This design was run with modified .lib files in place of the original ASAP7 PDK's. Gate delays, capacitances and power were changed (see the excerpt below), so these are not the results of the original ASAP7. The PDK's .lef, .gds and wire RC files are unchanged.

<file path="src/rtl/rc4_key_search_core.sv">
// rtl/rc4_key_search_core.sv - single-engine RC4 brute-force key search over one shared S RAM
//
// Purpose: for every key in [key_first_i, key_last_i] run S init, the key schedule and a PRGA
// decrypt of the ciphertext ROM, writing plaintext to the decrypt RAM. With CHECK_ASCII set, a
// key is dropped on the first byte outside 'a'..'z' / space; otherwise the first key is accepted.
//
// Ports:
//   clock_i, reset_i              clock, asynchronous active-high reset
//   start_i                       1-cycle start pulse, samples key_first_i / key_last_i when idle
//   key_first_i, key_last_i       inclusive key range
//   busy_o, done_o, found_o       search in progress / 1-cycle end pulse / key accepted
//   key_out_o                     current key while busy, accepted or last-tried key after done
//   s_address_o, s_data_o,
//   s_wren_o, s_q_i               S RAM port (2-cycle read latency)
//   rom_address_o, rom_q_i        ciphertext ROM port (2-cycle read latency)
//   d_address_o, d_data_o,
//   d_wren_o                      decrypt RAM write port
module rc4_key_search_core #(
  parameter int KEY_BYTES      = 3,
  parameter int MESSAGE_LENGTH = 32,
  parameter bit CHECK_ASCII    = 1'b1,
  localparam int KW            = 8 * KEY_BYTES
) (
  input  logic          clock_i,
  input  logic          reset_i,
  input  logic          start_i,
  input  logic [KW-1:0] key_first_i,
  input  logic [KW-1:0] key_last_i,
  output logic          busy_o,
  output logic          done_o,
  output logic          found_o,
  output logic [KW-1:0] key_out_o,
  output logic [7:0]    s_address_o,
  output logic [7:0]    s_data_o,
  output logic          s_wren_o,
  input  logic [7:0]    s_q_i,
  output logic [7:0]    rom_address_o,
  input  logic [7:0]    rom_q_i,
  output logic [7:0]    d_address_o,
  output logic [7:0]    d_data_o,
  output logic          d_wren_o
);

  localparam logic [7:0] KB_LAST = 8'(KEY_BYTES - 1);
  localparam logic [7:0] K_LAST  = 8'(MESSAGE_LENGTH - 1);

  typedef enum logic [2:0] {S_IDLE, S_INIT, S_KSA, S_PRGA, S_NEXT, S_FOUND, S_DONE} state_t;

  state_t        state_q, state_d;
  logic [3:0]    step_q, step_d;   // sub-step inside one KSA (0..7) or PRGA (0..11) iteration
  logic [7:0]    i_q, i_d, j_q, j_d, k_q, k_d;
  logic [7:0]    si_q, si_d, sj_q, sj_d, p_q, p_d;
  logic [7:0]    kb_q, kb_d;       // i mod KEY_BYTES, tracked alongside i during KSA
  logic [KW-1:0] key_q, key_d, last_q, last_d;

  logic          busy_q, busy_d, done_q, done_d, found_q, found_d;
  logic [7:0]    s_address_q, s_address_d, s_data_q, s_data_d;
  logic          s_wren_q, s_wren_d, d_wren_q, d_wren_d;
  logic [7:0]    rom_address_q, rom_address_d, d_address_q, d_address_d, d_data_q, d_data_d;

  logic [7:0]    kbyte;
  logic          p_ok;

  // Key byte 0 is the most significant byte of the key.
  always_comb begin
    kbyte = 8'h00;
    for (int b = 0; b < KEY_BYTES; b++) begin
      if (kb_q == 8'(b)) kbyte = key_q[KW-1-8*b -: 8];
    end
  end

  assign p_ok = ((p_q >= 8'h61) && (p_q <= 8'h7A)) || (p_q == 8'h20);

  always_ff @(posedge clock_i or posedge reset_i) begin
    if (reset_i) begin
      state_q       <= S_IDLE;
      step_q        <= 4'd0;
      i_q           <= 8'd0;
      j_q           <= 8'd0;
      k_q           <= 8'd0;
      si_q          <= 8'd0;
      sj_q          <= 8'd0;
      p_q           <= 8'd0;
      kb_q          <= 8'd0;
      key_q         <= '0;
      last_q        <= '0;
      busy_q        <= 1'b0;
      done_q        <= 1'b0;
      found_q       <= 1'b0;
      s_address_q   <= 8'd0;
      s_data_q      <= 8'd0;
      s_wren_q      <= 1'b0;
      rom_address_q <= 8'd0;
      d_address_q   <= 8'd0;
      d_data_q      <= 8'd0;
      d_wren_q      <= 1'b0;
    end else begin
      state_q       <= state_d;
      step_q        <= step_d;
      i_q           <= i_d;
      j_q           <= j_d;
      k_q           <= k_d;
      si_q          <= si_d;
      sj_q          <= sj_d;
      p_q           <= p_d;
      kb_q          <= kb_d;
      key_q         <= key_d;
      last_q        <= last_d;
      busy_q        <= busy_d;
      done_q        <= done_d;
      found_q       <= found_d;
      s_address_q   <= s_address_d;
      s_data_q      <= s_data_d;
      s_wren_q      <= s_wren_d;
      rom_address_q <= rom_address_d;
      d_address_q   <= d_address_d;
      d_data_q      <= d_data_d;
      d_wren_q      <= d_wren_d;
    end
  end

  // Next state and datapath. Reads take ADDR / WAIT / LATCH steps; s_q_i is captured in LATCH.
  always_comb begin
    state_d = state_q;
    step_d  = step_q;
    i_d     = i_q;
    j_d     = j_q;
    k_d     = k_q;
    si_d    = si_q;
    sj_d    = sj_q;
    p_d     = p_q;
    kb_d    = kb_q;
    key_d   = key_q;
    last_d  = last_q;
    case (state_q)
      S_IDLE: begin
        if (start_i) begin
          key_d   = key_first_i;
          last_d  = key_last_i;
          i_d     = 8'd0;
          state_d = (key_first_i > key_last_i) ? S_DONE : S_INIT;
        end
      end
      S_INIT: begin
        i_d = i_q + 8'd1;
        if (i_q == 8'hFF) begin
          state_d = S_KSA;
          step_d  = 4'd0;
          j_d     = 8'd0;
          kb_d    = 8'd0;
        end
      end
      S_KSA: begin
        step_d = step_q + 4'd1;
        case (step_q)
          4'd2: begin
            si_d = s_q_i;
            j_d  = j_q + s_q_i + kbyte;
          end
          4'd5: sj_d = s_q_i;
          4'd7: begin
            step_d = 4'd0;
            i_d    = i_q + 8'd1;
            kb_d   = (kb_q == KB_LAST) ? 8'd0 : kb_q + 8'd1;
            if (i_q == 8'hFF) begin
              // PRGA starts with i=j=k=0 and pre-increments i, so enter with i=1.
              state_d = S_PRGA;
              i_d     = 8'd1;
              j_d     = 8'd0;
              k_d     = 8'd0;
            end
          end
          default: ;
        endcase
      end
      S_PRGA: begin
        step_d = step_q + 4'd1;
        case (step_q)
          4'd2: begin
            si_d = s_q_i;
            j_d  = j_q + s_q_i;
          end
          4'd5:  sj_d = s_q_i;
          4'd10: p_d  = s_q_i ^ rom_q_i;
          4'd11: begin
            step_d = 4'd0;
            if (CHECK_ASCII && !p_ok) begin
              state_d = S_NEXT;
            end else if (k_q == K_LAST) begin
              state_d = S_FOUND;
            end else begin
              i_d = i_q + 8'd1;
              k_d = k_q + 8'd1;
            end
          end
          default: ;
        endcase
      end
      S_NEXT: begin
        // Compare before incrementing so an all-ones key_last never wraps.
        if (key_q == last_q) begin
          state_d = S_DONE;
        end else begin
          key_d   = key_q + KW'(1);
          i_d     = 8'd0;
          state_d = S_INIT;
        end
      end
      S_FOUND, S_DONE: state_d = S_IDLE;
      default:         state_d = S_IDLE;
    endcase
  end

  // Registered outputs are decoded from the upcoming state so they line up with it.
  always_comb begin
    s_address_d   = s_address_q;
    s_data_d      = s_data_q;
    s_wren_d      = 1'b0;
    rom_address_d = rom_address_q;
    d_address_d   = d_address_q;
    d_data_d      = d_data_q;
    d_wren_d      = 1'b0;
    busy_d        = state_d inside {S_INIT, S_KSA, S_PRGA, S_NEXT};
    done_d        = state_d inside {S_FOUND, S_DONE};
    found_d       = found_q;
    if (state_d == S_FOUND)                found_d = 1'b1;
    else if (state_q == S_IDLE && start_i) found_d = 1'b0;
    case (state_d)
      S_INIT: begin
        s_address_d = i_d;
        s_data_d    = i_d;
        s_wren_d    = 1'b1;
      end
      S_KSA, S_PRGA: begin
        case (step_d)
          4'd0: s_address_d = i_d;
          4'd3: s_address_d = j_d;
          4'd6: begin
            s_address_d = i_d;
            s_data_d    = sj_d;
            s_wren_d    = 1'b1;
          end
          4'd7: begin
            s_address_d = j_d;
            s_data_d    = si_d;
            s_wren_d    = 1'b1;
          end
          4'd8: begin
            s_address_d   = si_d + sj_d;
            rom_address_d = k_d;
          end
          4'd11: begin
            d_address_d = k_d;
            d_data_d    = p_d;
            d_wren_d    = 1'b1;
          end
          default: ;
        endcase
      end
      default: ;
    endcase
  end

  assign busy_o        = busy_q;
  assign done_o        = done_q;
  assign found_o       = found_q;
  assign key_out_o     = key_q;
  assign s_address_o   = s_address_q;
  assign s_data_o      = s_data_q;
  assign s_wren_o      = s_wren_q;
  assign rom_address_o = rom_address_q;
  assign d_address_o   = d_address_q;
  assign d_data_o      = d_data_q;
  assign d_wren_o      = d_wren_q;

endmodule

</file>
<file path="config.mk">
export PLATFORM = asap7
export DESIGN_NAME = rc4_key_search_core
export DESIGN_NICKNAME = d
export VERILOG_FILES = /design/src/rtl/rc4_key_search_core.sv
export SDC_FILE = /design/constraint.sdc
export NUM_CORES = 1
export LEC_CHECK = 0
export BUFFER_PORTS_ARGS = -buffer_cell BUFx2_ASAP7_75t_R
export CAP_MARGIN = 20
export CORE_UTILIZATION = 40
export CORNER = TC
export DETAILED_ROUTE_END_ITERATION = 7
export PLACE_DENSITY = 0.64
export SLEW_MARGIN = 20
export SYNTH_ARGS = -nofsm -noshare
export SYNTH_HDL_FRONTEND = slang
export SYNTH_SLANG_ARGS = --single-unit
export TC_NLDM_LIB_FILES = /design/modified/asap7sc7p5t_AO_RVT_TT_nldm_211120.lib /design/modified/asap7sc7p5t_INVBUF_RVT_TT_nldm_220122.lib /design/modified/asap7sc7p5t_OA_RVT_TT_nldm_211120.lib /design/modified/asap7sc7p5t_SIMPLE_RVT_TT_nldm_211120.lib /design/modified/asap7sc7p5t_SEQ_RVT_TT_nldm_220123.lib
</file>
<file path="constraint.sdc">
# times in ps, capacitances in fF
create_clock -name clock_i -period 740 [get_ports clock_i]
set_input_delay 148 -clock clock_i [delete_from_list [all_inputs] [get_ports clock_i]]
set_output_delay 148 -clock clock_i [all_outputs]
set_load 10 [all_outputs]
</file>
<file path="asap7_excerpts/config.mk">
# Excerpt of asap7/config.mk
# A value set with ?= is a default, which the design's own settings replace.
export DONT_USE_CELLS          = *x1p*_ASAP7* *xp*_ASAP7*
export DONT_USE_CELLS          += SDF* ICG*
export IO_PLACER_H             ?= M4
export IO_PLACER_V             ?= M5
export MIN_ROUTING_LAYER       ?= M2
export MIN_CLK_ROUTING_LAYER   ?= M4
export MAX_ROUTING_LAYER       ?= M7
</file>
<file path="asap7_excerpts/tech.lef">
# Excerpt of asap7/lef/asap7_tech_1x_201209.lef
LAYER M1
  TYPE ROUTING ;
  DIRECTION VERTICAL ;
  PITCH 0.036 ;
  WIDTH 0.018 ;
END M1
LAYER M2
  TYPE ROUTING ;
  DIRECTION HORIZONTAL ;
  WIDTH 0.018 ;
  PITCH 0.045 0.036 ;
END M2
LAYER M3
  TYPE ROUTING ;
  DIRECTION VERTICAL ;
  PITCH 0.036 ;
  WIDTH 0.018 ;
END M3
LAYER M4
  TYPE ROUTING ;
  DIRECTION HORIZONTAL ;
  PITCH 0.048 ;
  WIDTH 0.024 ;
END M4
LAYER M5
  TYPE ROUTING ;
  DIRECTION VERTICAL ;
  PITCH 0.048 ;
  WIDTH 0.024 ;
END M5
LAYER M6
  TYPE ROUTING ;
  DIRECTION HORIZONTAL ;
  PITCH 0.064 ;
  WIDTH 0.032 ;
END M6
LAYER M7
  TYPE ROUTING ;
  DIRECTION VERTICAL ;
  PITCH 0.064 ;
  WIDTH 0.032 ;
  TYPE ROUTING ;
  DIRECTION VERTICAL ;
END M7
# Excerpt of asap7/lef/asap7sc7p5t_28_R_1x_220121a.lef
SITE asap7sc7p5t
  CLASS CORE ;
  SIZE 0.054 BY 0.270 ;
END asap7sc7p5t
</file>
<file path="asap7_excerpts/setRC.tcl">
# Excerpt of asap7/setRC.tcl
# Resistance in kohm and capacitance in fF, per um of wire. Final timing uses extracted values instead.
set_layer_rc -layer M2 -resistance 4.62311E-02 -capacitance 1.84542E-01
set_layer_rc -layer M3 -resistance 3.63251E-02 -capacitance 1.53955E-01
set_layer_rc -layer M4 -resistance 2.03083E-02 -capacitance 1.89434E-01
set_layer_rc -layer M5 -resistance 1.93005E-02 -capacitance 1.71593E-01
set_layer_rc -layer M6 -resistance 1.18619E-02 -capacitance 1.76146E-01
set_layer_rc -layer M7 -resistance 1.25311E-02 -capacitance 1.47030E-01
set_wire_rc -signal -resistance 3.23151E-02 -capacitance 1.73323E-01
set_wire_rc -clock -resistance 5.13971E-02 -capacitance 1.44549E-01
</file>
<file path="asap7_excerpts/modified/cells.lib">
/* Modified .lib (not the original ASAP7 values) */
/* An excerpt, not the whole library; the values are the modified ones that the flow read. Cells:
   for some kinds of gate, the type with the most instances after synthesis of the first run. Some
   cells of the worst setup path after synthesis of the first run are included. Some of that path's
   arcs have their delay table, with only the index points near the path's slews and loads. Where
   several tables fit an arc's edges, the slowest sets its delay; tables that set no delay on this
   path are left out. Further tables are examples, with their first few index points only. All files
   have the units and conditions of the first. Other cells, attributes and tables are omitted. */
/* /design/modified/asap7sc7p5t_AO_RVT_TT_nldm_211120.lib (modified) */
library (asap7sc7p5t_AO_RVT_TT_nldm_211120) {
  delay_model : table_lookup;
  capacitive_load_unit (1,ff);
  leakage_power_unit : "1pW";
  time_unit : "1ps";
  voltage_unit : "1V";
  nom_voltage : 0.7;
  lu_table_template (delay_template_7x7_x1) {
    variable_1 : input_net_transition;
    variable_2 : total_output_net_capacitance;
  }
  cell (AO21x1_ASAP7_75t_R) {
    area : 0.08748;
    leakage_power () {
      value : 88.5731;
    }
    pin (Y) {
      direction : output;
      function : "(A1 * A2) + (B)";
      timing () {
        related_pin : "A1";
        timing_sense : positive_unate;
        timing_type : combinational;
        cell_rise (delay_template_7x7_x1) {
          index_1 ("5, 10");
          index_2 ("0.72, 1.44");
          values ( \
            "11.2751, 13.4881", \
            "12.0243, 14.2362" \
          );
        }
      }
    }
    pin (A1) {
      direction : input;
      capacitance : 0.394778;
    }
    pin (A2) {
      direction : input;
      capacitance : 0.404714;
    }
    pin (B) {
      direction : input;
      capacitance : 0.405223;
    }
  }
}
/* /design/modified/asap7sc7p5t_INVBUF_RVT_TT_nldm_220122.lib (modified) */
library (asap7sc7p5t_INVBUF_RVT_TT_nldm_211120) {
  lu_table_template (delay_template_7x7_x1) {
    variable_1 : input_net_transition;
    variable_2 : total_output_net_capacitance;
  }
  power_lut_template (power_template_7x7_x1) {
    variable_1 : input_transition_time;
    variable_2 : total_output_net_capacitance;
  }
  cell (BUFx2_ASAP7_75t_R) {
    area : 0.0729;
    leakage_power () {
      value : 156.89;
    }
    pin (Y) {
      direction : output;
      function : "A";
      timing () {
        related_pin : "A";
        timing_sense : positive_unate;
        timing_type : combinational;
        cell_fall (delay_template_7x7_x1) {
          index_1 ("5, 10, 20, 40");
          index_2 ("1.44, 2.88, 5.76");
          values ( \
            "19.7618, 23.0239, 28.6551", \
            "21.5651, 24.8504, 30.4823", \
            "25.5027, 28.6964, 34.2566", \
            "32.3903, 35.7611, 41.4151" \
          );
        }
      }
      internal_power () {
        related_pin : "A";
        rise_power (power_template_7x7_x1) {
          index_1 ("5, 10, 20");
          index_2 ("1.44, 2.88");
          values ( \
            "0.236358, 0.247661", \
            "0.231401, 0.241766", \
            "0.221083, 0.227699" \
          );
        }
      }
    }
    pin (A) {
      direction : input;
      capacitance : 0.528936;
    }
  }
  cell (INVx1_ASAP7_75t_R) {
    area : 0.04374;
    leakage_power () {
      value : 52.182;
    }
    pin (Y) {
      direction : output;
      function : "!A";
      timing () {
        related_pin : "A";
        timing_sense : negative_unate;
        timing_type : combinational;
        cell_fall (delay_template_7x7_x1) {
          index_1 ("20, 40");
          index_2 ("0.72, 1.44, 2.88, 5.76");
          values ( \
            "8.99443, 11.9031, 16.3775, 24.6503", \
            "11.8094, 15.8621, 21.879, 31.1936" \
          );
        }
      }
    }
    pin (A) {
      direction : input;
      capacitance : 0.51454;
    }
  }
}
/* /design/modified/asap7sc7p5t_OA_RVT_TT_nldm_211120.lib (modified) */
library (asap7sc7p5t_OA_RVT_TT_nldm_211120) {
  lu_table_template (delay_template_7x7_x1) {
    variable_1 : input_net_transition;
    variable_2 : total_output_net_capacitance;
  }
  power_lut_template (power_template_7x7_x1) {
    variable_1 : input_transition_time;
    variable_2 : total_output_net_capacitance;
  }
  cell (OA21x2_ASAP7_75t_R) {
    area : 0.10206;
    leakage_power () {
      value : 224.056;
    }
    pin (Y) {
      direction : output;
      function : "(A1 * B) + (A2 * B)";
      internal_power () {
        related_pin : "B";
        when : "(!A1 * A2)";
        rise_power (power_template_7x7_x1) {
          index_1 ("5, 10");
          index_2 ("1.44, 2.88");
          values ( \
            "0.223122, 0.233904", \
            "0.218365, 0.228822" \
          );
        }
      }
    }
    pin (A1) {
      direction : input;
      capacitance : 0.404919;
    }
    pin (A2) {
      direction : input;
      capacitance : 0.42697;
    }
    pin (B) {
      direction : input;
      capacitance : 0.418037;
    }
  }
  cell (OAI22x1_ASAP7_75t_R) {
    area : 0.1458;
    pin (Y) {
      direction : output;
      function : "(!A1 * !A2) + (!B1 * !B2)";
      timing () {
        related_pin : "B1";
        timing_sense : negative_unate;
        timing_type : combinational;
        when : "(A1 * A2 * !B2)";
        cell_rise (delay_template_7x7_x1) {
          index_1 ("10, 20, 40");
          index_2 ("0.72, 1.44");
          values ( \
            "14.8474, 17.9774", \
            "17.6788, 20.8812", \
            "22.0796, 25.8675" \
          );
        }
      }
    }
    pin (A1) {
      direction : input;
      capacitance : 0.781297;
    }
    pin (A2) {
      direction : input;
      capacitance : 0.881986;
    }
    pin (B1) {
      direction : input;
      capacitance : 0.714486;
    }
    pin (B2) {
      direction : input;
      capacitance : 0.818907;
    }
  }
}
/* /design/modified/asap7sc7p5t_SIMPLE_RVT_TT_nldm_211120.lib (modified) */
library (asap7sc7p5t_SIMPLE_RVT_TT_nldm_211120) {
  lu_table_template (delay_template_7x7_x1) {
    variable_1 : input_net_transition;
    variable_2 : total_output_net_capacitance;
  }
  cell (AND2x2_ASAP7_75t_R) {
    area : 0.08748;
    leakage_power () {
      value : 94.3652;
    }
    pin (Y) {
      direction : output;
      function : "(A * B)";
      timing () {
        related_pin : "A";
        timing_sense : positive_unate;
        timing_type : combinational;
        cell_rise (delay_template_7x7_x1) {
          index_1 ("5, 10");
          index_2 ("1.44, 2.88");
          values ( \
            "18.6405, 22.0778", \
            "19.8025, 23.2294" \
          );
        }
      }
    }
    pin (A) {
      direction : input;
      capacitance : 0.367328;
    }
    pin (B) {
      direction : input;
      capacitance : 0.400005;
    }
  }
  cell (FAx1_ASAP7_75t_R) {
    area : 0.20412;
    pin (CON) {
      direction : output;
      function : "(!A * !B) + (!A * !CI) + (!B * !CI)";
      timing () {
        related_pin : "CI";
        timing_sense : negative_unate;
        timing_type : combinational;
        when : "(A * !B)";
        cell_fall (delay_template_7x7_x1) {
          index_1 ("5, 10");
          index_2 ("0.72, 1.44, 2.88");
          values ( \
            "9.45799, 12.3218, 17.9424", \
            "10.5733, 13.4454, 19.0709" \
          );
        }
      }
    }
    pin (SN) {
      direction : output;
      function : "(A * B * !CI) + (A * !B * CI) + (!A * B * CI) + (!A * !B * !CI)";
    }
    pin (A) {
      direction : input;
      capacitance : 1.82696;
    }
    pin (B) {
      direction : input;
      capacitance : 1.99671;
    }
    pin (CI) {
      direction : input;
      capacitance : 1.49446;
    }
  }
  cell (MAJx2_ASAP7_75t_R) {
    area : 0.13122;
    leakage_power () {
      value : 161.246;
    }
    pin (Y) {
      direction : output;
      function : "(A * B) + (A * C) + (B * C)";
    }
    pin (A) {
      direction : input;
      capacitance : 0.597618;
    }
    pin (B) {
      direction : input;
      capacitance : 1.12771;
    }
    pin (C) {
      direction : input;
      capacitance : 0.95901;
    }
  }
  cell (NAND2x1_ASAP7_75t_R) {
    area : 0.08748;
    leakage_power () {
      value : 54.7413;
    }
    pin (Y) {
      direction : output;
      function : "(!A) + (!B)";
      timing () {
        related_pin : "B";
        timing_sense : negative_unate;
        timing_type : combinational;
        cell_rise (delay_template_7x7_x1) {
          index_1 ("5, 10, 20, 40");
          index_2 ("1.44, 2.88");
          values ( \
            "11.1381, 16.8238", \
            "12.7735, 18.471", \
            "16.2765, 21.972", \
            "21.8369, 28.9896" \
          );
        }
      }
    }
    pin (A) {
      direction : input;
      capacitance : 0.831754;
    }
    pin (B) {
      direction : input;
      capacitance : 0.831878;
    }
  }
  cell (NOR2x1_ASAP7_75t_R) {
    area : 0.08748;
    leakage_power () {
      value : 108.323;
    }
    pin (Y) {
      direction : output;
      function : "(!A * !B)";
      timing () {
        related_pin : "A";
        timing_sense : negative_unate;
        timing_type : combinational;
        cell_rise (delay_template_7x7_x1) {
          index_1 ("5, 10, 20");
          index_2 ("0.72, 1.44");
          values ( \
            "9.59102, 12.4904", \
            "11.1448, 14.0671", \
            "13.6119, 16.8636" \
          );
        }
      }
    }
    pin (A) {
      direction : input;
      capacitance : 0.931265;
    }
    pin (B) {
      direction : input;
      capacitance : 0.945977;
    }
  }
  cell (OR2x2_ASAP7_75t_R) {
    area : 0.08748;
    leakage_power () {
      value : 115.643;
    }
    pin (Y) {
      direction : output;
      function : "(A) + (B)";
    }
    pin (A) {
      direction : input;
      capacitance : 0.46618;
    }
    pin (B) {
      direction : input;
      capacitance : 0.479103;
    }
  }
  cell (OR5x1_ASAP7_75t_R) {
    area : 0.11664;
    pin (Y) {
      direction : output;
      function : "(A) + (B) + (C) + (D) + (E)";
      timing () {
        related_pin : "E";
        timing_sense : positive_unate;
        timing_type : combinational;
        cell_fall (delay_template_7x7_x1) {
          index_1 ("10, 20, 40");
          index_2 ("0.72, 1.44");
          values ( \
            "38.62, 42.3723", \
            "40.1843, 43.9409", \
            "42.8657, 46.6337" \
          );
        }
      }
    }
    pin (A) {
      direction : input;
      capacitance : 0.475328;
    }
    pin (B) {
      direction : input;
      capacitance : 0.432094;
    }
    pin (C) {
      direction : input;
      capacitance : 0.430566;
    }
    pin (D) {
      direction : input;
      capacitance : 0.431145;
    }
    pin (E) {
      direction : input;
      capacitance : 0.465468;
    }
  }
  cell (TIEHIx1_ASAP7_75t_R) {
    area : 0.04374;
    leakage_power () {
      value : 1.11358;
    }
    pin (H) {
      direction : output;
      function : "1";
    }
  }
  cell (XNOR2x2_ASAP7_75t_R) {
    area : 0.16038;
    leakage_power () {
      value : 274.383;
    }
    pin (Y) {
      direction : output;
      function : "(A * B) + (!A * !B)";
      timing () {
        related_pin : "A";
        timing_sense : negative_unate;
        timing_type : combinational;
        when : "!B";
        cell_fall (delay_template_7x7_x1) {
          index_1 ("20, 40");
          index_2 ("1.44, 2.88");
          values ( \
            "24.2797, 26.5576", \
            "27.2162, 29.4971" \
          );
        }
      }
    }
    pin (A) {
      direction : input;
      capacitance : 0.904569;
    }
    pin (B) {
      direction : input;
      capacitance : 0.874524;
    }
  }
}
/* /design/modified/asap7sc7p5t_SEQ_RVT_TT_nldm_220123.lib (modified) */
library (asap7sc7p5t_SEQ_RVT_TT_nldm_220123) {
  lu_table_template (delay_template_7x7) {
    variable_1 : input_net_transition;
    variable_2 : total_output_net_capacitance;
  }
  power_lut_template (passive_power_template_7x1) {
    variable_1 : input_transition_time;
  }
  cell (DFFASRHQNx1_ASAP7_75t_R) {
    area : 0.37908;
    leakage_power () {
      value : 320.296;
    }
    pin (QN) {
      direction : output;
      function : "IQN";
      timing () {
        related_pin : "CLK";
        timing_sense : non_unate;
        timing_type : rising_edge;
        cell_fall (delay_template_7x7) {
          index_1 ("5, 10, 20");
          index_2 ("1.44, 2.88, 5.76, 11.52");
          values ( \
            "49.9944, 57.8058, 69.355, 87.9436", \
            "51.4778, 59.293, 70.8421, 89.4348", \
            "54.3665, 62.1833, 73.7344, 92.3287" \
          );
        }
      }
    }
    pin (CLK) {
      direction : input;
      capacitance : 0.421238;
      internal_power () {
        when : "(!D * !RESETN * !SETN * !QN)";
        rise_power (passive_power_template_7x1) {
          index_1 ("5, 10");
          values ( \
            "0.242983, 0.240338" \
          );
        }
      }
    }
    pin (D) {
      direction : input;
      capacitance : 0.511128;
    }
    pin (RESETN) {
      direction : input;
      capacitance : 0.673209;
    }
    pin (SETN) {
      direction : input;
      capacitance : 0.9823;
    }
    ff (IQN,IQNN) {
      clear : "!SETN";
      clocked_on : "CLK";
      next_state : "!D";
      preset : "!RESETN";
    }
  }
}
</file>
# results with the modified .lib
; Cells and area after synthesis of the first run, for the excerpt's cell types
[synth_cell_usage]
columns = cell, count, total_area_um2
row1 = INVx1, 172, 7.523
row2 = BUFx2, 161, 11.737
row3 = DFFASRHQNx1, 156, 59.136
row4 = OA21x2, 102, 10.410
row5 = AO21x1, 99, 8.661
row6 = NAND2x1, 77, 6.736
row7 = AND2x2, 49, 4.287
row8 = XNOR2x2, 43, 6.896
row9 = NOR2x1, 42, 3.674
row10 = OR2x2, 39, 3.412
row11 = MAJx2, 15, 1.968
row12 = OAI22x1, 12, 1.750
row13 = OR5x1, 8, 0.933
row14 = FAx1, 7, 1.429
row15 = TIEHIx1, 1, 0.044
row16 = other types (24), 293, 35.983
row17 = all cells, 1276, 164.579

; Slew, load and delay along the worst setup path after synthesis of the first run
; OpenSTA, ideal clock, no wires.
[synth_launch]
path_type = register -> register
launch_clock_arrival_ps = 0.0
[synth_path_arcs]
columns = cell, arc, edges, in_slew_ps, load_cap_fF, cell_delay_ps
row1 = DFFASRHQNx1, CLK -> QN, rise -> fall, 0.0, 3.18, 57.5
row2 = INVx1, A -> Y, fall -> rise, 34.5, 2.51, 21.8
row3 = NAND2x1, A -> Y, rise -> fall, 26.6, 2.71, 17.8
row4 = OR5x1, E -> Y, fall -> fall, 23.7, 0.53, 39.7
row5 = BUFx2, A -> Y, fall -> fall, 12.3, 5.23, 30.3
row6 = BUFx2, A -> Y, fall -> fall, 23.5, 5.55, 35.1
row7 = OA21x2, A2 -> Y, fall -> fall, 24.8, 0.53, 30.3
row8 = BUFx2, A -> Y, fall -> fall, 9.4, 2.61, 24.0
row9 = NAND2x1, B -> Y, fall -> rise, 14.4, 1.86, 16.0
row10 = MAJx2, C -> Y, rise -> rise, 23.2, 1.49, 18.6
row11 = FAx1, CI -> CON, rise -> fall, 8.7, 1.49, 13.4
row12 = FAx1, CI -> CON, fall -> rise, 21.7, 0.51, 14.7
row13 = INVx1, A -> Y, rise -> fall, 22.3, 1.49, 12.5
row14 = FAx1, CI -> CON, fall -> rise, 13.7, 0.51, 13.1
row15 = INVx1, A -> Y, rise -> fall, 21.3, 1.49, 12.3
row16 = FAx1, CI -> CON, fall -> rise, 13.4, 0.51, 13.0
row17 = INVx1, A -> Y, rise -> fall, 21.3, 1.49, 12.3
row18 = FAx1, CI -> CON, fall -> rise, 13.4, 0.90, 15.1
row19 = XNOR2x2, A -> Y, rise -> fall, 25.0, 0.43, 23.4
row20 = OA21x2, A2 -> Y, fall -> fall, 5.4, 0.41, 23.5
row21 = OA21x2, B -> Y, fall -> fall, 8.7, 0.29, 17.4
row22 = OA211x2, C -> Y, fall -> fall, 8.3, 0.71, 39.6
row23 = OAI22x1, B1 -> Y, fall -> rise, 14.4, 0.51, 15.2
[synth_capture]
arrival_time_ps = 516.6
required_ps = 716.6
setup_slack_ps = 200.0

# results with the modified .lib
==> results.sh, run 1 <==
export IMPL_status="finished, final reports clean"
export IMPL_gp_congestion=0.563
export IMPL_layout_commonest_cell="INVx1"
export IMPL_cts_root_buf="BUFx4"
export IMPL_row_count=74
export IMPL_hold_violations=0
export IMPL_portBuffers=135
export IMPL_postRouteAntennaNets=0
export IMPL_nets=1501
export IMPL_path_cells="INVx1 -> NAND2x1 -> OR5x1 -> OA21x2 -> NAND2x1 -> MAJx2 -> FAx1 -> FAx1 -> INVx1 -> FAx1 -> INVx1 -> FAx1 -> INVx1 -> FAx1 -> XNOR2x2 -> OA21x2 -> OA21x2 -> OA211x2 -> OAI22x1"
export IMPL_viasPerCell=7.26
export IMPL_grt_pass1_vias=10400
export IMPL_htree_num_levels=4
export IMPL_p_switching_uw=710
export IMPL_synth_compound_area_share_pct=25.6
export IMPL_fin_crit_sh_pct=72.9
export IMPL_cts_made_buffers=17
export IMPL_coreArea_um2=405
export IMPL_worst_setup_path_type="reg -> reg"
export IMPL_setup_viol=0
export IMPL_fill_cells=2146
export IMPL_powerDensity_nw_per_um2=9620
export IMPL_layout_min_cycle_time_ps=539
export IMPL_firstDrtPassIters=4
export IMPL_die_y_um=22.3
export IMPL_critPathMaxStageDelay_ps=80
export IMPL_fmax_ghz=1.85
export IMPL_avgSynthCellArea_um2=0.129
export IMPL_final_cell_mix="171 x INVx1, 156 x DFFASRHQNx1, 156 x TIEHIx1"
export IMPL_yosysTopAreaCellShare_pct=35.9
export IMPL_cp_arrival_ps=613
export IMPL_synth_ff_type="DFFASRHQNx1"
export IMPL_ys_ff_latch=156
export IMPL_wl_per_cell_um=2.31
export IMPL_synthAdderAreaFrac_pct=2.06
export IMPL_clk_pin_slew_ps=20
export IMPL_grt_pass1_wl_mm=5.61
export IMPL_skew_ps=7.81
export IMPL_pin_count=136
export IMPL_drv_slew=0
export IMPL_tns_ps=0
export IMPL_relSlewSlack_pct=45.8
export IMPL_grt_use_total_pct=8.87
export IMPL_die_w_um=22.3
export IMPL_synth_comb_area_leader="compound AO/OA/AOI/OAI gates"
export IMPL_cts_setup_buffers=0
export IMPL_synth_area_top_cells="DFFASRHQNx1 36%, BUFx2 7.1%, OA21x2 6.3%"
export IMPL_vias=11500
export IMPL_drive_above_1_share_pct=34.9
export IMPL_hold_ws_ps=49.9
export IMPL_synth_cell_type_count=39
export IMPL_end_kind="register"
export IMPL_cellLeakagePower_uw=0.129
export IMPL_syn_cell_area_um2=165
export IMPL_async_flop_share_pct=100
export IMPL_antenna_cells=0
export IMPL_ir_drop_mv=3.50
export IMPL_drt_iter0_drc=280
export IMPL_post_cts_resized=0
export IMPL_synth_xor_area_share_pct=7.50
export IMPL_area_delta_synth_final_pct=9.92
export IMPL_finalWirelength_mm=3.67
export IMPL_synth_area_leader_cell="DFFASRHQNx1"
export IMPL_grt_max_degree=103
export IMPL_p_sw_share_pct=40.8
export IMPL_cts_sinks=156
export IMPL_seqPwrFrac_pct=22.1
export IMPL_die_area_um2=497
export IMPL_cts_tree="done"
export IMPL_worstSetupStartpointType="register"
export IMPL_cap_viol_max_count=0
export IMPL_critical_path_slowest_cell="OR5x1"
export IMPL_p_clk_share_pct=15.0
export IMPL_cts_hold_buf=0
export IMPL_reg2reg_slack_ps=201
export IMPL_worstMarginPinSlew_ps=174
export IMPL_ys_seq_area_share_pct=35.9
export IMPL_rsz0062_at_grt="no"
export IMPL_path_buf_inv=4
export IMPL_grt_remaining_overflow=0
export IMPL_final_util_pct=44.7
export IMPL_clockBufferDepth=2
export IMPL_crit_top_cell="FAx1"
export IMPL_pwr_share_comb_pct=62.8
export IMPL_cp_max_fo=16
export IMPL_initial_core_util_pct=40.7
export IMPL_yosys_area_share_simple_pct=17.0
export IMPL_clock_latency_ps=96
export IMPL_ys_warn_count=1
export IMPL_place_hpwl_mm=2.84
export IMPL_worstPathRequired_ps=814
export IMPL_hold_path_class="reg -> reg"
export IMPL_internal_power_uw=1030
export IMPL_drc=0
export IMPL_syn_instance_count=1276
export IMPL_crit_family="compound AO/OA/AOI/OAI gates"
## cells by family (layout without fill, tap and decap cells)
group,after synthesis,count (layout)
other,1,156
xor gates and xnor gates,77,77
buffers and inverters,335,344
AOI/OAI and AO/OA,376,376
and+or+nand+nor,309,309
DFF,156,156
adders and majority gates,22,22
## worst paths after layout
check,start,endpoint,cells after the start
max,state_q[1]$_DFF_PP0_,s_address_o[7]$_DFFE_PP0P_,19
min,s_address_o[7]$_DFFE_PP0P_,s_address_o[7]$_DFFE_PP0P_,1
max reg2reg,state_q[1]$_DFF_PP0_,s_address_o[7]$_DFFE_PP0P_,19
min reg2reg,s_address_o[7]$_DFFE_PP0P_,s_address_o[7]$_DFFE_PP0P_,1
max in group asynchronous,reset_i,si_q[5]$_DFF_PP0_,4
min in group asynchronous,reset_i,last_q[7]$_DFFE_PP0P_,2
## power by group through the flow
stage	registers, µW	logic [µW]	clock network [µW]
after floorplan	363	1080	0
after global placement	390	1090	0
after detailed placement	390	1090	0
after CTS	386	1100	265
after global routing	392	1140	273
final	386	1090	261
## final cells by class
type / count / area, µm² / area share, %
clock inverters: 14 / 2.86 / 1.58
tie cells: 156 / 6.82 / 3.77
clock buffers: 18 / 3.57 / 1.97
repair buffers: 139 / 10.6 / 5.86
multi-input cells: 784 / 86.0 / 47.5
well taps: 148 / 4.32 / 2.39
flip-flops and latches: 156 / 59.1 / 32.7
inverters: 173 / 7.61 / 4.21
## metal layers
metal	wire length (µm)	part of all wire [%]	vias up	global-route usage, %
M7	0	0	-	0
M2	1420	39	6559	20.5
M3	1860	51	590	18.4
M5	68	1.9	0	1.59
M1	-	-	4311	-
M6	0	0	0	0
M4	324	8.8	72	2.66
## cells in the mapped netlist (all sizes together), types with 17 or more instances
master	n
INV	173
BUF	162
DFFASRHQN	156
OA21	102
AO21	99
NAND2	77
AND2	49
XNOR2	43
NOR2	42
OAI21	41
OR2	39
OA211	36
OR3	36
XOR2	34
AND3	29
AOI22	23
AOI21	18
OR4	17
## metrics by stage
step	power, µW	setup WS [ps]	std cells	cell area [µm²]
global route	1810	185	1588	181
finish	1740	201	1588	181
floorplan	1440	200	1431	171
detailed placement	1480	192	1555	174
CTS	1750	202	1587	180
global placement	1480	196	1555	174
Note: power is estimated with default switching activity, not from simulation.
==> run 2: changes to the inputs <==
ABC_AREA = 1   (was default)
clock period = 510 ps   (was 740 ps; I/O delays follow)
# results with the modified .lib
==> run 2 against run 1 <==
  * Hold slack got worse by 27 ps
  * Largest power group unchanged
  * Total power increased by 47%
  * Critical path depth increased by 3
  * Critical path type unchanged
==> results.sh, run 2 <==
export IMPL_layout_commonest_cell="INVx1"
export IMPL_async_flop_share_pct=100
export IMPL_cp_arrival_ps=523
export IMPL_p_switching_uw=1130
export IMPL_area_delta_synth_final_pct=10.4
export IMPL_p_sw_share_pct=44.2
export IMPL_cts_sinks=156
export IMPL_internal_power_uw=1430
export IMPL_htree_num_levels=4
export IMPL_synth_xor_area_share_pct=6.50
export IMPL_firstDrtPassIters=3
export IMPL_ys_ff_latch=156
export IMPL_pwr_share_comb_pct=63.6
export IMPL_viasPerCell=6.85
export IMPL_synth_comb_area_leader="compound AO/OA/AOI/OAI gates"
export IMPL_yosysTopAreaCellShare_pct=33.7
export IMPL_hold_violations=0
export IMPL_synth_compound_area_share_pct=25.8
export IMPL_end_kind="register"
export IMPL_finalWirelength_mm=3.88
export IMPL_hold_path_class="in -> reg"
export IMPL_critical_path_slowest_cell="DFFASRHQNx1"
export IMPL_cts_setup_buffers=0
export IMPL_worst_setup_path_type="reg -> reg"
export IMPL_grt_max_degree=67
export IMPL_fill_cells=2328
export IMPL_status="finished, final reports clean"
export IMPL_gp_congestion=0.592
export IMPL_finalNonFillerCells=1812
export IMPL_clk_pin_slew_ps=17
export IMPL_syn_instance_count=1445
export IMPL_powerDensity_nw_per_um2=13200
export IMPL_seqPwrFrac_pct=21.0
export IMPL_fin_crit_sh_pct=87.4
export IMPL_clock_latency_ps=96
export IMPL_clockBufferDepth=2
export IMPL_wl_per_cell_um=2.14
export IMPL_cts_made_buffers=17
export IMPL_drc=0
export IMPL_fmax_ghz=2.24
export IMPL_row_count=77
export IMPL_drv_slew=0
export IMPL_p_clk_share_pct=15.3
export IMPL_skew_ps=7.14
export IMPL_cts_tree="done"
export IMPL_placed_cells=1782
export IMPL_synth_ff_type="DFFASRHQNx1"
export IMPL_worstPathRequired_ps=587
export IMPL_cap_viol_max_count=0
export IMPL_path_cells="INVx1 -> NOR2x1 -> AND3x1 -> AND2x2 -> NOR2x1 -> AO21x1 -> AND2x2 -> AOI21x1 -> FAx1 -> FAx1 -> INVx1 -> FAx1 -> INVx1 -> FAx1 -> INVx1 -> FAx1 -> XOR2x2 -> XOR2x2 -> AOI22x1 -> INVx1 -> OAI21x1 -> AOI21x1"
export IMPL_synth_cell_type_count=40
export IMPL_vias=12400
export IMPL_cts_root_buf="BUFx4"
export IMPL_drive_above_1_share_pct=24.5
export IMPL_grt_use_total_pct=9.02
export IMPL_cp_max_fo=10
export IMPL_synth_area_leader_cell="DFFASRHQNx1"
export IMPL_die_y_um=22.9
export IMPL_path_buf_inv=5
export IMPL_cts_hold_buf=0
export IMPL_antenna_cells=0
export IMPL_coreArea_um2=434
export IMPL_tns_ps=0
export IMPL_relSlewSlack_pct=34.1
export IMPL_final_cell_mix="289 x INVx1, 156 x DFFASRHQNx1, 156 x TIEHIx1"
export IMPL_avgSynthCellArea_um2=0.121
export IMPL_postRouteAntennaNets=0
export IMPL_rsz0062_at_grt="no"
export IMPL_grt_pass1_wl_mm=6.02
export IMPL_ys_seq_area_share_pct=33.7
export IMPL_grt_pass1_vias=11300
export IMPL_crit_family="simple AND/OR/NAND/NOR gates"
export IMPL_cellLeakagePower_uw=0.136
export IMPL_drt_iter0_drc=287
export IMPL_critPathMaxStageDelay_ps=57
export IMPL_pin_count=136
export IMPL_synthAdderAreaFrac_pct=1.34
export IMPL_synthTopCellsByCount="290 x INVx1, 156 x DFFASRHQNx1, 148 x NOR2x1, 127 x AO21x1, 113 x AOI21x1"
export IMPL_initial_core_util_pct=40.4
export IMPL_synth_most_common_cell="INVx1"
export IMPL_layout_min_cycle_time_ps=446
export IMPL_die_w_um=22.9
export IMPL_synth_area_top_cells="DFFASRHQNx1 34%, AOI21x1 7.5%, NOR2x1 7.4%"
export IMPL_nets=1721
export IMPL_post_cts_resized=0
export IMPL_die_area_um2=526
export IMPL_ir_drop_mv=6.15
export IMPL_place_hpwl_mm=3.12
export IMPL_portBuffers=135
export IMPL_worstSetupStartpointType="register"
export IMPL_worstMarginPinSlew_ps=211
export IMPL_ys_warn_count=1
export IMPL_grt_remaining_overflow=0
export IMPL_setup_viol=0
export IMPL_yosys_area_share_simple_pct=19.6
export IMPL_syn_cell_area_um2=175
==> run 2: cell count changes after synthesis, sizes merged, moves of 13 or more <==
| cell | before | now |
|---|---|---|
| OAI21 | 41 | 23 |
| AOI21 | 18 | 113 |
| AO21 | 99 | 127 |
| OR2 | 39 | 9 |
| NAND2 | 77 | 90 |
| XOR2 | 34 | 55 |
| OA211 | 36 | 5 |
| OR3 | 36 | 19 |
| XNOR2 | 43 | 16 |
| INV | 173 | 304 |
| AOI211 | 4 | 22 |
| BUF | 162 | 118 |
| NOR2 | 42 | 153 |
| OA21 | 102 | 59 |
==> run 2: kinds of logic after synthesis <==
family                     count (synthesis)
buffers and inverters                    422
other                                      1
AOI/OAI and AO/OA                        402
and+or+nand+nor                          379
DFF                                      156
adders and majority gates                 14
xor gates and xnor gates                  71
==> run 2: power groups by stage <==
stage,registers (µW),logic (µW),clock network [µW]
floorplan,530,1500,0
global placement,545,1620,0
detailed placement,545,1630,0
CTS,539,1630,398
global route,547,1700,411
finish,539,1630,393
==> run 2: per-layer routing <==
metal	vias to the layer above	global-route usage (%)	routed length, µm	share of wire, %
M1	4741	-	-	-
M2	6946	20.9	1500	39
M3	624	18.4	1950	50
M4	99	2.44	331	8.5
M5	2	2.22	96	2.5
M6	0	0	0	0
M7	-	0	0	0
==> run 2: cell type report <==
| type | count | area [µm²] | share of cell area (%) |
|---|---|---|---|
| Clock buffer | 23 | 4.48 | 2.31 |
| Clock inverter | 7 | 0.846 | 0.437 |
| Inverter | 304 | 13.6 | 7.01 |
| Multi-Input combinational cell | 866 | 93.3 | 48.2 |
| Sequential cell | 156 | 59.1 | 30.5 |
| Tap cell | 154 | 4.49 | 2.32 |
| Tie cell | 156 | 6.82 | 3.52 |
| Timing Repair Buffer | 146 | 10.9 | 5.64 |
==> run 2: metrics by stage <==
stage | cell area, µm² | hold slack [ps] | worst slack [ps] | util (%) | total power [µW]
2_1_floorplan | 182 | 47.9 | 64.1 | - | 2030
3_3_place_gp | 188 | 50.5 | 77.6 | 43.3 | 2170
3_5_place_dp | 188 | 51.1 | 70.3 | 43.3 | 2180
4_1_cts | 194 | 17.8 | 66.2 | 44.6 | 2570
5_1_grt | 194 | 12.9 | 44.1 | 44.6 | 2660
6_report | 194 | 22.6 | 64.0 | 44.6 | 2560
==> run 2: path summary, 6_finish.rpt <==
kind	from	to	slack, ps	depth (start not counted)
max reg2reg	step_q[0]$_DFF_PP0_	s_address_o[7]$_DFFE_PP0P_	64	22
min reg2reg	s_address_o[5]$_DFFE_PP0P_	s_address_o[5]$_DFFE_PP0P_	50	3
max in group asynchronous	reset_i	si_q[0]$_DFF_PP0_	333	3
min in group asynchronous	reset_i	last_q[3]$_DFFE_PP0P_	43	2
max	step_q[0]$_DFF_PP0_	s_address_o[7]$_DFFE_PP0P_	64	22
min	key_last_i[8]	last_q[8]$_DFFE_PP0P_	23	2
==> run 3: changes to the inputs <==
BUFFER_PORTS_ARGS = default   (was -buffer_cell BUFx2_ASAP7_75t_R)
DONT_BUFFER_PORTS = 1   (was default)
PLACE_DENSITY = 0.61   (was 0.64)
# results with the modified .lib
==> run 3 against run 2 <==
  * Setup slack better by 2.2 ps
  * Fmax up 0.49%
  * Combinational power down 5%
  * Critical path depth unchanged
  * Via count down 4.2%
  * Global-route usage up 0.10 points
  * Total power down 2.6%
  * Sequential power about the same
  * First-iteration DRC count up 11%
  * Critical path type unchanged
  * Largest power group unchanged
==> results.sh, run 3 (synthesis results as in run 2) <==
export IMPL_die_area_um2=526
export IMPL_cts_hold_buf=26
export IMPL_reg2reg_slack_ps=66
export IMPL_grt_pass1_vias=10900
export IMPL_worst_setup_path_type="reg -> reg"
export IMPL_antenna_cells=0
export IMPL_initial_core_util_pct=40.4
export IMPL_post_route_cell_area_um2=186
export IMPL_rsz0062_at_grt="no"
export IMPL_rr_startpoint="step_q[0]$_DFF_PP0_"
export IMPL_min_to="sj_q[5]$_DFF_PP0_"
export IMPL_wl_per_cell_um=2.29
export IMPL_end_kind="register"
export IMPL_cap_viol_max_count=0
export IMPL_layout_commonest_cell="INVx1"
export IMPL_grt_use_total_pct=9.12
export IMPL_drv_slew=0
export IMPL_cts_tree="done"
export IMPL_finalNonFillerCells=1706
export IMPL_gp_congestion=0.601
export IMPL_grt_max_degree=57
export IMPL_viasPerCell=6.97
export IMPL_cts_made_buffers=17
export IMPL_drt_iter0_drc=318
export IMPL_fin_crit_sh_pct=87.0
export IMPL_multiInputGateArea_um2=93.3
export IMPL_r2r_end="s_address_o[7]$_DFFE_PP0P_"
export IMPL_powerDensity_nw_per_um2=13400
export IMPL_cts_setup_buffers=0
export IMPL_ir_drop_mv=5.65
export IMPL_tns_ps=0
export IMPL_status="finished, final reports clean"
export IMPL_placed_area_um2=178
export IMPL_final_cell_mix="289 x INVx1, 156 x DFFASRHQNx1, 156 x TIEHIx1"
export IMPL_fill_cells=2234
export IMPL_post_cts_resized=0
export IMPL_drc=0
export IMPL_setup_viol=0
export IMPL_fin_total_pwr_uw=2500
export IMPL_worstHoldPathCells=1
export IMPL_coreArea_um2=434
export IMPL_portBuffers=0
export IMPL_postRouteAntennaNets=0
export IMPL_grt_pass1_wl_mm=5.97
export IMPL_placed_cells=1646
export IMPL_fmax_ghz=2.25
export IMPL_htree_num_levels=4
export IMPL_hold_path_class="in -> reg"
export IMPL_grt_remaining_overflow=0
export IMPL_firstDrtPassIters=4
export IMPL_place_hpwl_mm=3.09
export IMPL_die_w_um=22.9
export IMPL_hold_ws_ps=9.79
export IMPL_worstMarginPinSlew_ps=181
export IMPL_clock_latency_ps=103
export IMPL_worstSetupStartpointType="register"
export IMPL_hold_violations=0
export IMPL_cts_root_buf="BUFx4"
export IMPL_skew_ps=11.1
export IMPL_pin_count=136
export IMPL_row_count=77
export IMPL_cp_max_fo=10
export IMPL_clk_pin_slew_ps=19
export IMPL_relSlewSlack_pct=43.4
export IMPL_vias=11900
export IMPL_nets=1613
export IMPL_die_y_um=22.9
export IMPL_clockBufferDepth=2
export IMPL_drive_above_1_share_pct=19.3
export IMPL_cellLeakagePower_uw=0.125
export IMPL_worstPathRequired_ps=590
export IMPL_finalWirelength_mm=3.90
export IMPL_layout_min_cycle_time_ps=444
export IMPL_cp_arrival_ps=524
export IMPL_register_area_um2=59.1
export IMPL_r2r_cells=22
export IMPL_area_delta_synth_final_pct=6.35
export IMPL_hold_path_startpoint="s_q_i[5]"
export IMPL_cts_sinks=156
## run 3: changes by cell type in the layout (fill, tap and decap cells not counted), moves of 2 or more
cell | previous run | this run
INVx5 | 0 | 2
BUFx8 | 4 | 1
INVx4 | 4 | 2
BUFx10 | 18 | 20
BUFx2 | 135 | 28
## run 3: per-stage QoR
step,setup WS (ps),util (%)
after floorplan,64.1,-
after global placement,79.7,41.0
after detailed placement,73.6,41.0
after CTS,67.7,42.9
after global routing,45.8,42.9
final,66.2,42.9
## run 3: power breakdown
part	internal (µW)	total [µW]	switching (µW)
Sequential	442	540	98.1
Combinational	669	1550	876
Clock	260	410	150
## run 3: how the worst max path moves through the flow
stage	slack [ps]	startpoint	depth (start not counted)	to
finish	66	step_q[0]$_DFF_PP0_	22	s_address_o[7]$_DFFE_PP0P_
global route	46	step_q[0]$_DFF_PP0_	22	s_address_o[7]$_DFFE_PP0P_
CTS	68	step_q[0]$_DFF_PP0_	22	s_address_o[7]$_DFFE_PP0P_
detailed placement	74	step_q[0]$_DFF_PP0_	22	s_address_o[7]$_DFFE_PP0P_
global placement	80	step_q[0]$_DFF_PP0_	22	s_address_o[7]$_DFFE_PP0P_
floorplan	64	reset_i	1	busy_o$_DFF_PP0_
## run 3: worst max-delay path: stages, from the launching register on
cell,delay [ps]
DFFASRHQNx1,58
INVx1,18
NOR2x1,18
AND3x1,42
AND2x2,38
NOR2x1,12
AO21x1,20
AND2x2,22
AOI21x1,10
FAx1,15
FAx1,15
INVx1,13
FAx1,14
INVx1,13
FAx1,14
INVx1,13
FAx1,16
XOR2x2,19
XOR2x2,20
AOI22x1,6
INVx1,10
OAI21x1,10
AOI21x1,9
## run 3: cell type report
cell class	instances	area share, %
Sequential cell	156	31.7
Timing Repair Buffer	38	1.63
Clock buffer	22	2.34
Tap cell	154	2.41
Multi-Input combinational cell	866	50.1
Clock inverter	10	0.915
Tie cell	156	3.66
Inverter	304	7.28
## run 3: layer usage
metal / up-vias / track usage (%) / wire [µm]
M1: 4527 / - / -
M2: 6645 / 20.5 / 1490
M3: 625 / 18.1 / 1900
M4: 92 / 3.55 / 395
M5: 0 / 2.55 / 110
M6: 0 / 0 / 0
M7: - / 0 / 0
